[src/rtl/pic_vec_if.sv]
// pic_vec_if: bus and interrupt signals of the pic_vec interrupt controller.
//   din/address/w_en/r_en/dout : 8-bit peripheral programming bus
//   irq                        : peripheral requests, synchronous to clk
//   interrupt/intVect/intAck   : CPU request, handler address, acknowledge
// The slave modport is the controller side; the master modport is the
// CPU/bus side.
interface pic_vec_if #(
  parameter int NUM_IRQ = 8
) ();
  logic [7:0]         din;
  logic [7:0]         address;
  logic               w_en;
  logic               r_en;
  logic [7:0]         dout;
  logic [NUM_IRQ-1:0] irq;
  logic               interrupt;
  logic [15:0]        intVect;
  logic               intAck;

  modport slave (
    input  din, address, w_en, r_en, irq, intAck,
    output dout, interrupt, intVect
  );

  modport master (
    output din, address, w_en, r_en, irq, intAck,
    input  dout, interrupt, intVect
  );
endinterface

[src/rtl/pic_vec.sv]
// pic_vec: parametrised programmable interrupt controller for up to 16
// channels. Each channel has a 16-bit handler vector, an enable bit, an
// edge/level trigger mode, and software-visible pending and in-service state.
// The lowest-numbered enabled pending channel is presented to the CPU.
//   clk   : system clock
//   reset : asynchronous active-low reset
//   bus   : pic_vec_if.slave (programming bus, irq lines, CPU handshake)
// Register window (offsets from PIC_ADDRESS):
//   0..31 VECT lo/hi, 32/33 MASK, 34/35 PEND (W1C), 36/37 ISR,
//   38 STATUS {current, 2'b0, in_service, interrupt}, 39 EOI (write-only).
module pic_vec #(
  parameter logic [7:0]  PIC_ADDRESS = 8'h00,
  parameter int          NUM_IRQ     = 8,
  parameter logic [15:0] EDGE_MASK   = 16'hFFFF,
  parameter bit          AUTO_EOI    = 1'b1
) (
  input  logic   clk,
  input  logic   reset,
  pic_vec_if.slave bus
);

  // Channels at or above NUM_IRQ are forced to zero in every register.
  localparam logic [15:0] VALID = 16'((32'd1 << NUM_IRQ) - 32'd1);

  typedef enum logic [1:0] {
    S_IDLE = 2'd0,
    S_REQ  = 2'd1,
    S_SVC  = 2'd2
  } state_e;

  // Address decode; the 9-bit difference catches addresses below the base.
  logic [8:0]  diff;
  logic [7:0]  off;
  logic        in_win;
  logic        wr;

  assign diff   = {1'b0, bus.address} - {1'b0, PIC_ADDRESS};
  assign off    = diff[7:0];
  assign in_win = !diff[8] && (off < 8'd40);
  assign wr     = bus.w_en && in_win;

  state_e      state_q, state_d;
  logic [15:0] vect_q [16];
  logic [15:0] vect_d [16];
  logic [15:0] mask_q, mask_d;
  logic [15:0] pend_q, pend_d;
  logic [15:0] isr_q, isr_d;
  logic [15:0] irq_prev_q, irq_prev_d;
  logic [3:0]  current_q, current_d;
  logic [7:0]  dout_q, dout_d;
  logic        interrupt_q, interrupt_d;
  logic [15:0] int_vect_q, int_vect_d;

  logic [15:0] irq16;
  logic [15:0] set_v;
  logic [15:0] w1c;
  logic [15:0] ack_clr;
  logic [15:0] pend_keep;
  logic [15:0] req_v;
  logic [3:0]  low_idx;
  logic [7:0]  rdata;

  assign irq16 = 16'(bus.irq);

  // Programmable registers and pending-set sources.
  // NOTE: every variable written in an always_comb gets a default first, so
  // no path can leave it unassigned and infer a latch.
  always_comb begin
    vect_d = vect_q;
    mask_d = mask_q;
    w1c    = '0;
    for (int i = 0; i < NUM_IRQ; i++) begin
      if (wr && off == 8'(2 * i))     vect_d[i][7:0]  = bus.din;
      if (wr && off == 8'(2 * i + 1)) vect_d[i][15:8] = bus.din;
    end
    if (wr && off == 8'd32) mask_d[7:0]  = bus.din;
    if (wr && off == 8'd33) mask_d[15:8] = bus.din;
    mask_d = mask_d & VALID;
    if (wr && off == 8'd34) w1c[7:0]  = bus.din;
    if (wr && off == 8'd35) w1c[15:8] = bus.din;
    set_v      = ((EDGE_MASK & irq16 & ~irq_prev_q) | (~EDGE_MASK & irq16)) & VALID;
    irq_prev_d = irq16;
  end

  // Lowest-numbered enabled pending channel wins.
  assign req_v = pend_q & mask_q;

  always_comb begin
    low_idx = '0;
    for (int i = 15; i >= 0; i--) begin
      if (req_v[i]) low_idx = 4'(i);
    end
  end

  // Pending as it would be next cycle without an ack; used to notice that
  // the channel being requested was cleared or masked away by software.
  assign pend_keep = (pend_q & ~w1c) | set_v;

  // Request FSM.
  always_comb begin
    state_d     = state_q;
    current_d   = current_q;
    interrupt_d = interrupt_q;
    int_vect_d  = int_vect_q;
    isr_d       = isr_q;
    ack_clr     = '0;
    unique case (state_q)
      S_IDLE: begin
        interrupt_d = 1'b0;
        if (|req_v) begin
          current_d   = low_idx;
          int_vect_d  = vect_d[low_idx];
          interrupt_d = 1'b1;
          state_d     = S_REQ;
        end
      end
      S_REQ: begin
        interrupt_d = 1'b1;
        // Tracking vect_d lets a vector rewrite show up on the next cycle.
        int_vect_d  = vect_d[current_q];
        if (bus.intAck) begin
          ack_clr     = 16'(1) << current_q;
          interrupt_d = 1'b0;
          if (AUTO_EOI) begin
            // Service ends at the ack itself, so ISR never holds a bit.
            state_d = S_IDLE;
          end else begin
            isr_d   = 16'(1) << current_q;
            state_d = S_SVC;
          end
        end else if (!(pend_keep[current_q] && mask_d[current_q])) begin
          interrupt_d = 1'b0;
          state_d     = S_IDLE;
        end
      end
      S_SVC: begin
        interrupt_d = 1'b0;
        if (wr && off == 8'd39) begin
          isr_d   = '0;
          state_d = S_IDLE;
        end
      end
      default: begin
        interrupt_d = 1'b0;
        state_d     = S_IDLE;
      end
    endcase
    // A new set in the same cycle beats both W1C and the ack clear.
    pend_d = ((pend_q & ~(w1c | ack_clr)) | set_v) & VALID;
  end

  // Read mux; dout holds its value between reads.
  always_comb begin
    rdata = '0;
    if (in_win) begin
      if (off < 8'd32) begin
        rdata = off[0] ? vect_q[off[4:1]][15:8] : vect_q[off[4:1]][7:0];
      end else begin
        unique case (off)
          8'd32:   rdata = mask_q[7:0];
          8'd33:   rdata = mask_q[15:8];
          8'd34:   rdata = pend_q[7:0];
          8'd35:   rdata = pend_q[15:8];
          8'd36:   rdata = isr_q[7:0];
          8'd37:   rdata = isr_q[15:8];
          8'd38:   rdata = {current_q, 2'b00, state_q == S_SVC, interrupt_q};
          default: rdata = '0;
        endcase
      end
    end
    dout_d = bus.r_en ? rdata : dout_q;
  end

  // NOTE: sequential state uses non-blocking assignments so every flop
  // samples the values from before this edge, independent of statement order.
  // NOTE: the vector table is small and software-visible, so it is cleared
  // by reset like the other registers instead of being left as bare RAM.
  always_ff @(posedge clk or negedge reset) begin
    if (!reset) begin
      state_q     <= S_IDLE;
      for (int i = 0; i < 16; i++) vect_q[i] <= '0;
      mask_q      <= '0;
      pend_q      <= '0;
      isr_q       <= '0;
      irq_prev_q  <= '0;
      current_q   <= '0;
      dout_q      <= '0;
      interrupt_q <= 1'b0;
      int_vect_q  <= '0;
    end else begin
      state_q     <= state_d;
      for (int i = 0; i < 16; i++) vect_q[i] <= vect_d[i];
      mask_q      <= mask_d;
      pend_q      <= pend_d;
      isr_q       <= isr_d;
      irq_prev_q  <= irq_prev_d;
      current_q   <= current_d;
      dout_q      <= dout_d;
      interrupt_q <= interrupt_d;
      int_vect_q  <= int_vect_d;
    end
  end

  assign bus.dout      = dout_q;
  assign bus.interrupt = interrupt_q;
  assign bus.intVect   = int_vect_q;

endmodule

[src/flat_wrapper.sv]
// flat-port wrapper written by rule: the top's interface ports become plain ports
module pic_vec_flat 
#(
  parameter logic [7:0]  PIC_ADDRESS = 8'h00,
  parameter int          NUM_IRQ     = 8,
  parameter logic [15:0] EDGE_MASK   = 16'hFFFF,
  parameter bit          AUTO_EOI    = 1'b1
)
  (clk, reset, bus_din, bus_address, bus_w_en, bus_r_en, bus_irq, bus_intAck, bus_dout, bus_interrupt, bus_intVect);
  pic_vec_if #(.NUM_IRQ(NUM_IRQ)) bus_i ();
  input  logic clk;
  input  logic reset;
  input wire logic [$bits(bus_i.din)-1:0] bus_din;
  input wire logic [$bits(bus_i.address)-1:0] bus_address;
  input wire logic [$bits(bus_i.w_en)-1:0] bus_w_en;
  input wire logic [$bits(bus_i.r_en)-1:0] bus_r_en;
  input wire logic [$bits(bus_i.irq)-1:0] bus_irq;
  input wire logic [$bits(bus_i.intAck)-1:0] bus_intAck;
  output wire logic [$bits(bus_i.dout)-1:0] bus_dout;
  output wire logic [$bits(bus_i.interrupt)-1:0] bus_interrupt;
  output wire logic [$bits(bus_i.intVect)-1:0] bus_intVect;
  assign bus_i.din = bus_din;
  assign bus_i.address = bus_address;
  assign bus_i.w_en = bus_w_en;
  assign bus_i.r_en = bus_r_en;
  assign bus_i.irq = bus_irq;
  assign bus_i.intAck = bus_intAck;
  assign bus_dout = bus_i.dout;
  assign bus_interrupt = bus_i.interrupt;
  assign bus_intVect = bus_i.intVect;
  pic_vec #(.PIC_ADDRESS(PIC_ADDRESS), .NUM_IRQ(NUM_IRQ), .EDGE_MASK(EDGE_MASK), .AUTO_EOI(AUTO_EOI)) u_core (.clk(clk), .reset(reset), .bus(bus_i));
endmodule
[config.mk]
export PLATFORM = asap7
export DESIGN_NAME = pic_vec_flat
export DESIGN_NICKNAME = d
export VERILOG_FILES = /design/src/rtl/pic_vec_if.sv /design/src/rtl/pic_vec.sv /design/src/flat_wrapper.sv
export SDC_FILE = /design/constraint.sdc
export NUM_CORES = 1
export LEC_CHECK = 0
export BUFFER_PORTS_ARGS = -buffer_cell BUFx2_ASAP7_75t_R
export CORE_MARGIN = 2
export CORE_UTILIZATION = 45
export CORNER = TC
export CTS_CLUSTER_DIAMETER = 50
export DETAILED_ROUTE_END_ITERATION = 10
export PLACE_DENSITY_LB_ADDON = 0.1
export SLEW_MARGIN = 40
export SYNTH_ARGS = -nofsm -noshare
export SYNTH_HDL_FRONTEND = slang
export SYNTH_SLANG_ARGS = --single-unit
[constraint.sdc]
# times in ps, capacitances in fF
create_clock -name clk -period 810 [get_ports clk]
set_clock_uncertainty 15 [all_clocks]
set_input_delay 162 -clock clk [delete_from_list [all_inputs] [get_ports clk]]
set_output_delay 162 -clock clk [all_outputs]
set_load 2 [all_outputs]
=== Yosys cells after proc, flatten, opt, wreduce, memory -nomap -nowiden ===
Cells that the tools add are included.

* Output and inout port bits: 25
* Input bits: 29
* Word-level logic and storage cells: 155
* Bits in registers: 183

* Shifts and indexed selects: 1
* $lt $le $gt $ge: 6
* Muxes and demuxes: 65
* Eq/ne operators: 25
* Reduce and logical (&&, ||, !) cells: 29
* Bitwise logic cells: 13

{| class="wikitable"
|+ Operators with widths
! cell !! number
|-
| 16-bit binary-select mux with 4-bit select || 3
|-
| 8-bit two-way mux || 24
|-
| 16-bit two-way mux || 7
|-
| 8-bit by 4-bit equality test with 1-bit output, second input constant || 8
|-
| 4-bit two-way mux || 16
|-
| 8-bit by 6-bit equality test with 1-bit output, second input constant || 5
|-
| 8-bit by 3-bit equality test with 1-bit output, second input constant || 4
|-
| 16-bit case mux with 2 select lines || 1
|-
| 8-bit AND || 3
|-
| 8-bit case mux with 3 select lines || 1
|-
| 1-bit logical AND || 22
|-
| 8-bit by 16-bit AND with 16-bit output || 1
|-
| 8-bit by 2-bit equality test with 1-bit output, second input constant || 2
|-
| 8-bit by 6-bit less-than comparator with 1-bit output, second input constant || 2
|-
| 16-bit inverter || 1
|-
| 8-bit inverter || 2
|-
| 16-bit by 8-bit bitwise OR with 16-bit output || 1
|-
| 8-bit bitwise OR || 2
|-
| 16-bit OR reduction || 1
|-
| 5-bit greater-or-equal comparator, second input constant || 3
|-
| 4-bit inverter with 5-bit output || 3
|-
| 1-bit binary-select mux with 4-bit select || 2
|-
| 8-bit by 1-bit equality test with 1-bit output, second input constant || 1
|-
| 8-bit logical NOT || 1
|-
| 14 further kinds || 23
|}

=== Depth between registers and ports, before layout ===
Gate-level depths: netlist of the first run.

* Depth after elaboration: 22
* Depth in mapped cells: 12
* Depth with buffers taken out: 7

=== Least setup slack after synthesis of the first run ===
OpenSTA, ideal clock, no wires.

* Kind: input port to flip-flop
* From: in bus_address[5]
* To: reg u_core.int_vect_q[5], in the netlist u_core.bus.intVect[5]
* Arrival: 458.0 ps
* Setup time: 19.0 ps
* Path slack: 318.0 ps
* Data required time: 776.0 ps
* Stages on the path: 11
* Buffers on the path: 4
* Cells stage by stage: BUFx6f OR4x1 BUFx6f OR5x1 BUFx3 BUFx3 NAND2x1 OA211x2 OA211x2 OA31x2 AO211x2

* Longest elaborated chain between the ends: 9
* Elaborated cells on any way between the ends: 34
* Classes of those cells: 1 x order compare; 7 x eq/ne; 16 x mux; 10 x reduce/logical

{| class="wikitable"
|+ Ends and longest elaborated chain
! element !! line !! RTL
|-
| from (decl) || flat_wrapper.sv:14 || <nowiki>input wire logic [$bits(bus_i.address)-1:0] bus_address;</nowiki>
|-
| 8-bit by 6-bit less-than comparator with 1-bit output || pic_vec.sv:39 || <nowiki>assign in_win = !diff[8] && (off < 8'd40);</nowiki>
|-
| 1-bit logical AND || pic_vec.sv:40 || <nowiki>assign wr = bus.w_en && in_win;</nowiki>
|-
| 1-bit logical AND || pic_vec.sv:73 || <nowiki>if (wr && off == 8'(2 * i)) vect_d[i][7:0] = bus.din;</nowiki>
|-
| 8-bit two-way mux || pic_vec.sv:73 ||
|-
| 16-bit binary-select mux with 4-bit select || pic_vec.sv:112 || <nowiki>int_vect_d = vect_d[low_idx];</nowiki>
|-
| 16-bit two-way mux (not written as such) (2 in a row) || pic_vec.sv:112 ||
|-
| 16-bit two-way mux || pic_vec.sv:110 || <nowiki>if (|req_v) begin</nowiki>
|-
| 16-bit case mux with 2 select lines * || pic_vec.sv:107 || <nowiki>unique case (state_q)</nowiki>
|-
| to (signal assigned) || pic_vec.sv:200 || <nowiki>int_vect_q <= int_vect_d;</nowiki>
|-
| to (decl) || pic_vec.sv:52 || <nowiki>logic [15:0] int_vect_q, int_vect_d;</nowiki>
|}

Mark *: on every way between the ends. The rest lies on a longest branch, timed or not. The select of a mux whose other input is x is not followed.
A chain may end at the register's enable or synchronous reset.

=== Worst setup path after layout of the first run ===
* From: in bus_address[5]
* To: reg u_core.int_vect_q[13], in the netlist u_core.bus.intVect[13]

* Longest elaborated chain between the ends: 9
* Elaborated cells on any way between the ends: 34
* Classes of those cells: 1 x order compare; 8 x eq/ne; 16 x mux; 9 x reduce/logical

{| class="wikitable"
|+ Ends and longest elaborated chain
! element !! line !! RTL
|-
| 8-bit by 6-bit less-than comparator with 1-bit output || pic_vec.sv:39 ||
|-
| 1-bit logical AND || pic_vec.sv:40 ||
|-
| 1-bit logical AND || pic_vec.sv:74 || <nowiki>if (wr && off == 8'(2 * i + 1)) vect_d[i][15:8] = bus.din;</nowiki>
|-
| 8-bit two-way mux || pic_vec.sv:74 ||
|-
| 16-bit binary-select mux with 4-bit select || pic_vec.sv:112 ||
|-
| 16-bit two-way mux (not written as such) (2 in a row) || pic_vec.sv:112 ||
|-
| 16-bit two-way mux || pic_vec.sv:110 ||
|-
| 16-bit case mux with 2 select lines * || pic_vec.sv:107 ||
|}

Marks and branches as above.

==> impl_metrics.toml, run 1 <==
[layout]
fin_area_um2 = 228.4
layout_common_cells = "DFFASRHQNx1, TIEHIx1, OA211x2"
n_antenna_cell = 0
drive_gt1_share_pct = 32.16
fin_cells = 1955
nNetsFinal = 1814
fillers = 2460
areaGrowthSynthToFinish_pct = 7.938
fin_util_pct = 49.57

[clock_network]
cts_tree = "built"
cts_max_level = 4
hold_buffers = 0
clkSlewWorstSetupHoldPaths_ps = 15
cts_made_buffers = 17
cts_resized = 0
clockBufferDepth = 2
clock_latency_ps = 86
cts_sinks = 181
cts_root_buffer = "BUFx8"
post-cts-setup-buffers = 0

[die]
initial_utilization_pct = 45.92
core_area_um2 = 460.7
dieArea_um2 = 659.6
ioPinCount = 54
die_w_um = 25.68
rows = 79
die_h_um = 25.68

[synth]
ys_seq_area_share_pct = 32.43
ys_warn_count = 1
synth_area_leader_cell = "DFFASRHQNx1"
synth_comb_area_leader = "compound AO/OA/AOI/OAI gates"
syn_area_per_cell_um2 = 0.1272
synth.distinct_cells = 40
synth_area_leaders = "DFFASRHQNx1, OA211x2, OA21x2, NAND2x1, BUFx2"
synth-seq-cells = 181
synth_compound_area_share_pct = 34.93
synthSimpleGateAreaFrac_pct = 22.67
synth_top_area_share_pct = 32.43
synth-adder-area-share_pct = 0
synthCells = 1663
synth_xor_area_share_pct = 0
syn_area_um2 = 211.6

[setup_path]
worstPathMaxFanout = 19
r2r_start = "u_core.current_q[0]$_DFFE_PN0P_"
reg2reg_to = "u_core.bus.intVect[1]$_DFFE_PN0P_"
end_kind = "flop"
path_class = "primary input to flop"
r2r_cells = 9
critPathLaunchType = "primary input"
arrival_ps = 621
worstPathRequired_ps = 853
reg2reg_slack_ps = 320

[timing]
maxSlewViolCount = 0
layout_min_cycle_time_ps = 578.3
hold_viol_final = 0
timing.fmax_mhz = 1729
layout_setup_ws_ps = 231.7
fin_crit_sh_pct = 71.40
finalSetupTns_ps = 0
setup_viol = 0
max_slew_margin_pct = 39.69
worst_pin_slew_ps = 193.0
grt_setup_unrepaired = "no"
hold_slack_ps = 49.21

[global_route]
grt-ovfl-total = 0
track_usage_pct = 12.25
grt_pass1_vias = 14830
grt_max_degree = 111
grt_first_pass_wirelength_um = 9899

[power]
peakVddDrop_uv = 2636
finalPower_mw = 1.109
powerDensity_nw_per_um2 = 4856
power_leakage_nw = 186.8

[route]
drt_iter0_markers = 517
vias_per_cell = 9.378
post-route-drc-count = 0
wl_um = 7011
via_count = 18330
routedWlPerCell_um = 3.586
drt-pass1-iter-count = 4
final_antenna_net_count = 0

[placement]
placed_area_um2 = 219.2
finalWeightedCongestion = 0.6550
place_inst = 1919
place_ws_ps = 173.0
port_buffers = 53
dp.final_hpwl_um = 4749

[min_path]
hp-start = "u_core.irq_prev_q[1]$_DFF_PN0_"
min_path_cells = 1
hp-class = "flop to flop"
min_to = "u_core.pend_q[1]$_DFF_PN0_"

[flow_run]
cap_violations = 0

[run_status]
outcome = "completed"
[state kept, by name (all words and copies together) (netlist names)]
register,count
u_core.current_q,3
u_core.state_q,1
u_core.bus.dout,8
u_core.irq_prev_q,8
u_core.mask_q,8
u_core.bus.intVect,16
u_core.bus.interrupt,1
u_core.vect_q,128
u_core.pend_q,8
[cells by family (layout without fill, tap and decap cells)]
logic type / count (synthesis) / in the layout
AO/OA/AOI/OAI: 619 / 619
other: 1 / 181
AND/OR/NAND/NOR: 523 / 523
buffers and inverters: 339 / 293
flip-flops: 181 / 181
[report_power, final]
| group | internal, mW | switching (mW) | leakage (nW) |
|---|---|---|---|
| Sequential | 0.254 | 0.0269 | 32.8 |
| Combinational | 0.256 | 0.292 | 144 |
| Clock | 0.156 | 0.124 | 10.3 |
| Total | 0.666 | 0.443 | 187 |
[cells in the mapped netlist, drive strengths merged]
master	n
AO21	95
AO22	5
OAI21	24
OA211	175
OA22	9
OA21	174
AOI211	24
AO33	4
INV	168
AO211	18
NAND2	174
NOR3	3
DFFASRHQN	181
AO32	23
NAND3	2
BUF	171
OA222	7
OR4	32
AO31	8
AO221	25
TIEHI	1
AND4	14
NOR2	37
OA31	8
AND5	11
AOI22	1
OR5	25
OAI22	5
AND2	35
AOI21	14
OR3	90
AND3	90
OR2	10
[worst max-delay path by stage]
| stage | from | end | cells past startpoint |
|---|---|---|---|
| CTS | bus_address[5] | u_core.bus.intVect[13]$_DFFE_PN0P_ | 8 |
| finish | bus_address[5] | u_core.bus.intVect[13]$_DFFE_PN0P_ | 8 |
| global placement | bus_address[0] | u_core.bus.intVect[1]$_DFFE_PN0P_ | 8 |
| detailed placement | bus_address[5] | u_core.bus.intVect[11]$_DFFE_PN0P_ | 8 |
| global route | bus_address[5] | u_core.bus.intVect[13]$_DFFE_PN0P_ | 8 |
| floorplan | bus_address[5] | u_core.bus.intVect[5]$_DFFE_PN0P_ | 11 |
[worst max-delay path: stages]
cell	delay (ps)
BUFx2	26
OR4x1	95
NOR2x1	87
AND3x1	62
AO21x1	67
AO211x2	42
AND5x1	43
AO211x2	25
[per-layer routing]
| layer | up-vias | wire [um] | GRT usage (%) |
|---|---|---|---|
| M1 | 6108 | - | - |
| M2 | 10330 | 2614 | 29.73 |
| M3 | 1758 | 3172 | 22.56 |
| M4 | 135 | 1080 | 5.695 |
| M5 | 0 | 143 | 2.135 |
| M6 | 0 | 0 | 0 |
| M7 | - | 0 | 0.08418 |
[area by class of cell]
type	count	area [um2]	area share, %
well taps	158	4.607	2.017
inverters	168	7.377	3.230
flip-flops and latches	181	68.61	30.04
clock buffers	19	5.657	2.477
multi-input cells	1142	121.9	53.36
clock inverters	12	1.779	0.7789
tie cells	181	7.917	3.467
repair buffers	94	10.56	4.622
Note: power is estimated with default switching activity, not from simulation.
==> run 2, diff against run 1 <==
ABC_AREA = 1   (was not set)
clock period = 570 ps   (was 810 ps; I/O delays follow)
==> impl_metrics.toml, run 2 <==
[timing]
finalSetupTns_ps = 0
setup_viol = 0
hold_slack_ps = 19.20
layout_min_cycle_time_ps = 449.9
timing.fmax_mhz = 2222
max_slew_margin_pct = 39.28
worst_pin_slew_ps = 194.3
grt_setup_unrepaired = "no"
fin_crit_sh_pct = 78.94
maxSlewViolCount = 0
hold_viol_final = 0

[flow_run]
cap_violations = 0

[power]
peakVddDrop_uv = 4149
power_leakage_nw = 202.8
powerDensity_nw_per_um2 = 4194
finalPower_mw = 1.012

[synth]
synth_area_leaders = "DFFASRHQNx1, OAI21x1, AOI21x1, NOR2x1, AO21x1"
synthTopCellsByCount = "OAI21x1, AOI21x1, NOR2x1"
synth_top_area_share_pct = 31.47
synth-seq-cells = 181
ys_seq_area_share_pct = 31.47
synth.distinct_cells = 35
ys.flop_type = "DFFASRHQNx1"
synthCells = 1714
synth.most_common_cell = "OAI21x1"
synth_area_leader_cell = "DFFASRHQNx1"
syn_area_um2 = 218.0
syn_area_per_cell_um2 = 0.1272
ys_warn_count = 1
async_flop_share_pct = 100.0

[global_route]
grt_pass1_vias = 14980
grt-ovfl-total = 0
track_usage_pct = 11.63
grt_max_degree = 87
grt_first_pass_wirelength_um = 9449

[setup_path]
arrival_ps = 502
path_class = "primary input to flop"
critPathLaunchType = "primary input"
worstPathRequired_ps = 622
worstPathMaxFanout = 17
end_kind = "flop"

[layout]
nNetsFinal = 1960
largest_register_ffs = 128
top_register = "u_core.vect_q"
layout_common_cells = "OAI21x1, AOI21x1, NOR2x1"
fillers = 2570
drive_gt1_share_pct = 15.75
areaGrowthSynthToFinish_pct = 10.62
n_antenna_cell = 0
fin_cells = 2103
final_common_cell = "OAI21x1"

[route]
drt_iter0_markers = 229
vias_per_cell = 8.090
wl_m2_um = 2472
m4_length_um = 727
drt-pass1-iter-count = 3
post-route-drc-count = 0
via_count = 17010
wl_um = 6562
dr_wl_m3_um = 3241
final_antenna_net_count = 0
routedWlPerCell_um = 3.120

[clock_network]
cts_root_buffer = "BUFx8"
hold_buffers = 0
cts_tree = "built"
cts_made_buffers = 17
clockBufferDepth = 2
clock_latency_ps = 93
cts_resized = 0
post-cts-setup-buffers = 0
cts_sinks = 181
clkSlewWorstSetupHoldPaths_ps = 15
cts_max_level = 4

[placement]
finalWeightedCongestion = 0.5972
place_inst = 2064
port_buffers = 53
dp.final_hpwl_um = 4644

[die]
dieArea_um2 = 676.6
die_w_um = 26.01
die_h_um = 26.01
core_area_um2 = 473.6
rows = 80
ioPinCount = 54
initial_utilization_pct = 46.04

[min_path]
hp-class = "primary input to flop"

[run_status]
outcome = "completed"
[run 2: kinds of logic (layout without fill, tap and decap cells)]
logic type | Yosys count | after routing | synth area share, %
AO/OA/AOI/OAI | 683 | 683 | 34.59
AND/OR/NAND/NOR | 551 | 551 | 25.88
buffers and inverters | 298 | 347 | 8.044
flip-flops | 181 | 181 | 31.47
other | 1 | 181 | 0.02006
[run 2: worst paths after layout]
check                                                from                           endpoint  slack [ps]  depth (start not counted)
max                                        bus_address[6]  u_core.bus.intVect[2]$_DFFE_PN0P_         120                         12
min                                            bus_irq[6]     u_core.irq_prev_q[6]$_DFF_PN0_          19                          1
max reg2reg                    u_core.mask_q[7]$_DFF_PN0_  u_core.bus.intVect[2]$_DFFE_PN0P_         125                         12
min reg2reg                u_core.bus.dout[5]$_DFFE_PN0P_     u_core.bus.dout[5]$_DFFE_PN0P_          43                          1
max in group asynchronous                           reset       u_core.vect_q[178]$_DFF_PN0_         392                          2
min in group asynchronous                           reset     u_core.irq_prev_q[3]$_DFF_PN0_          22                          1
[run 2: routing by layer]
layer | vias to the layer above | part of all wire (%) | global-route usage, %
M2 | 9867 | 38 | 27.46
M5 | 0 | 1.8 | 1.976
M7 | - | 0 | 0
M6 | 0 | 0 | 0
M3 | 1121 | 49 | 23.65
M4 | 71 | 11 | 3.479
M1 | 5954 | - | -
[run 2: final cells by class]
cell class	instances	area, um2	share of cell area [%]
Multi-Input combinational cell	1234	131.8	54.66
Sequential cell	181	68.61	28.45
Timing Repair Buffer	128	12.66	5.247
Inverter	188	8.573	3.554
Tie cell	181	7.917	3.282
Clock buffer	21	6.065	2.515
Tap cell	160	4.666	1.934
Clock inverter	10	0.8602	0.3566
[run 2: worst max-delay path: stages]
cell and delay [ps]:
BUFx2 19, NOR2x2 22, NAND2x1 43, NOR2x2 62, NAND2x1 91, NOR2x1 38
NOR2x1 16, INVx1 13, OA21x2 25, OA21x2 19, OAI21x1 15, AOI21x1 13
[run 2: where the power goes]
group	switching (mW)	internal (mW)	total, mW
registers	0.0158	0.337	0.353
clock network	0.171	0.233	0.404
logic	0.165	0.0902	0.255
[run 2: per-stage QoR]
stage          worst slack, ps  util [%]  instance area (um2)
3_3_place_gp             54.15     48.80                231.1
6_report                 120.1     50.93                241.2
5_1_grt                  116.6     50.93                241.2
2_1_floorplan            137.6         -                225.9
4_1_cts                  133.4     50.54                239.4
3_5_place_dp             46.91     49.08                232.4
==> run 3, diff against run 2 <==
clock period = 460 ps   (was 570 ps; I/O delays follow)
==> impl_metrics.toml, run 3 (same netlist as run 2, synthesis figures left out) <==
[clock_network]
post-cts-setup-buffers = 0
cts_root_buffer = "BUFx8"
cts_made_buffers = 17
cts_max_level = 4
clock_latency_ps = 86
cts_sinks = 181
clkSlewWorstSetupHoldPaths_ps = 14
clockBufferDepth = 2
cts_resized = 0
cts_tree = "built"

[setup_path]
end_kind = "flop"
critPathBufInv = 3
path_class = "flop to flop"
arrival_ps = 454
critPathLaunchType = "flop"
cp_top_family = "compound AO/OA/AOI/OAI gates"
r2r_cells = 12
path_common_cell = "AOI21x1"
reg2reg_slack_ps = 54
worstPathMaxFanout = 50
max_stage_delay_ps = 55
reg2reg_to = "u_core.bus.intVect[15]$_DFFE_PN0P_"
path_cells = "INVx1 -> NAND2x1 -> AOI21x1 -> OAI21x1 -> AOI21x1 -> BUFx10 -> BUFx24 -> AOI21x1 -> OAI21x1 -> AOI21x1 -> NOR2x1 -> AOI21x1"
r2r_start = "u_core.pend_q[5]$_DFF_PN0_"
worstPathRequired_ps = 508
worst_path_max_delay_cell = "DFFASRHQNx1"

[power]
power_leakage_nw = 207.8
p_clk_share_pct = 39.6
comb_power_share_pct = 25.5
p_sw_mw = 0.4361
intPower_mw = 0.8141
swShare_pct = 34.88
seq_power_share_pct = 34.9
powerDensity_nw_per_um2 = 5124
peakVddDrop_uv = 4224

[global_route]
grt-ovfl-total = 0
grt_max_degree = 68
grt_pass1_vias = 15260
track_usage_pct = 11.91
grt_first_pass_wirelength_um = 9647

[route]
drt-pass1-iter-count = 4
top_layer = "M5"
vias_per_cell = 8.093
wl_m2_um = 2440
dr_wl_m3_um = 3293
wl_um = 6670
post-route-drc-count = 0
final_antenna_net_count = 0
via_count = 17330
m4_length_um = 807
drt_iter0_markers = 333
routedWlPerCell_um = 3.115

[layout]
layout_common_cells = "OAI21x1, AOI21x1, NOR2x1"
final_common_cell = "OAI21x1"
fillers = 2636
areaGrowthSynthToFinish_pct = 11.92
register_area_um2 = 68.61
drive_gt1_share_pct = 17.26
top_register = "u_core.vect_q"
nNetsFinal = 1997
largest_register_ffs = 128
multi_input_area_um2 = 131.8
fin_cells = 2141
n_antenna_cell = 0

[placement]
finalWeightedCongestion = 0.6052
port_buffers = 53
dp.final_hpwl_um = 4875
place_inst = 2100

[timing]
layout_min_cycle_time_ps = 405.5
setup_viol = 0
worst_pin_slew_ps = 181.1
grt_setup_unrepaired = "no"
timing.fmax_mhz = 2466
max_slew_margin_pct = 43.40
hold_viol_final = 0
maxSlewViolCount = 0
fin_crit_sh_pct = 88.16
finalSetupTns_ps = 0

[die]
die_w_um = 26.01
dieArea_um2 = 676.6
die_h_um = 26.01
rows = 80
initial_utilization_pct = 46.04
ioPinCount = 54
core_area_um2 = 473.6

[min_path]
hp-class = "primary input to async pin"

[run_status]
outcome = "completed"

[flow_run]
cap_violations = 0
-- run 3: changes by cell type in the layout (fill, tap and decap cells not counted), sizes merged --
cell	delta
BUF	+38
-- run 3: worst max-delay path by stage --
stage / from / end / slack [ps] / cells past startpoint
2_1_floorplan: bus_address[2] / u_core.bus.intVect[15]$_DFFE_PN0P_ / 50 / 14
3_3_place_gp: bus_address[6] / u_core.bus.intVect[1]$_DFFE_PN0P_ / 12 / 13
3_5_place_dp: bus_address[6] / u_core.bus.intVect[1]$_DFFE_PN0P_ / 7 / 13
4_1_cts: u_core.pend_q[5]$_DFF_PN0_ / u_core.bus.intVect[8]$_DFFE_PN0P_ / 67 / 12
5_1_grt: u_core.pend_q[5]$_DFF_PN0_ / u_core.bus.intVect[15]$_DFFE_PN0P_ / 46 / 12
6_report: u_core.pend_q[5]$_DFF_PN0_ / u_core.bus.intVect[15]$_DFFE_PN0P_ / 54 / 12
-- run 3: cell type report --
class | count | area share (%)
Tie cell | 181 | 3.244
Multi-Input combinational cell | 1234 | 54.03
Inverter | 188 | 3.495
Clock inverter | 10 | 0.3585
Clock buffer | 22 | 2.462
Timing Repair Buffer | 165 | 6.381
Sequential cell | 181 | 28.12
Tap cell | 160 | 1.912
-- run 3: power by group through the flow --
stage	clock network [mW]	logic (mW)	registers (mW)
after floorplan	0	0.242	0.439
after global placement	0	0.315	0.446
after detailed placement	0	0.316	0.445
after CTS	0.499	0.318	0.437
after global routing	0.516	0.334	0.438
final	0.496	0.318	0.436
-- run 3: layer usage --
layer,global-route usage [%],up-vias
M6,0,0
M7,0,-
M4,3.490,100
M5,2.146,0
M1,-,6029
M3,24.15,1279
M2,28.13,9919
-- run 3: repair_timing --
item,4_1_cts,5_1_grt
hold endpoints to repair,8,0
setup endpoints to repair,0,0
hold buffers,8,0
-- run 3: through the flow --
stage,setup slack (ps),hold WS [ps],instance area [um2],utilization [%],power (mW)
finish,54.48,6.812,244.0,51.53,1.250
global route,45.69,4.156,244.0,51.53,1.288
CTS,67.37,6.025,243.6,51.44,1.254
detailed placement,7.035,44.05,236.1,49.86,0.7612
global placement,11.66,43.93,236.1,49.86,0.7606
floorplan,49.56,41.37,225.9,-,0.6802
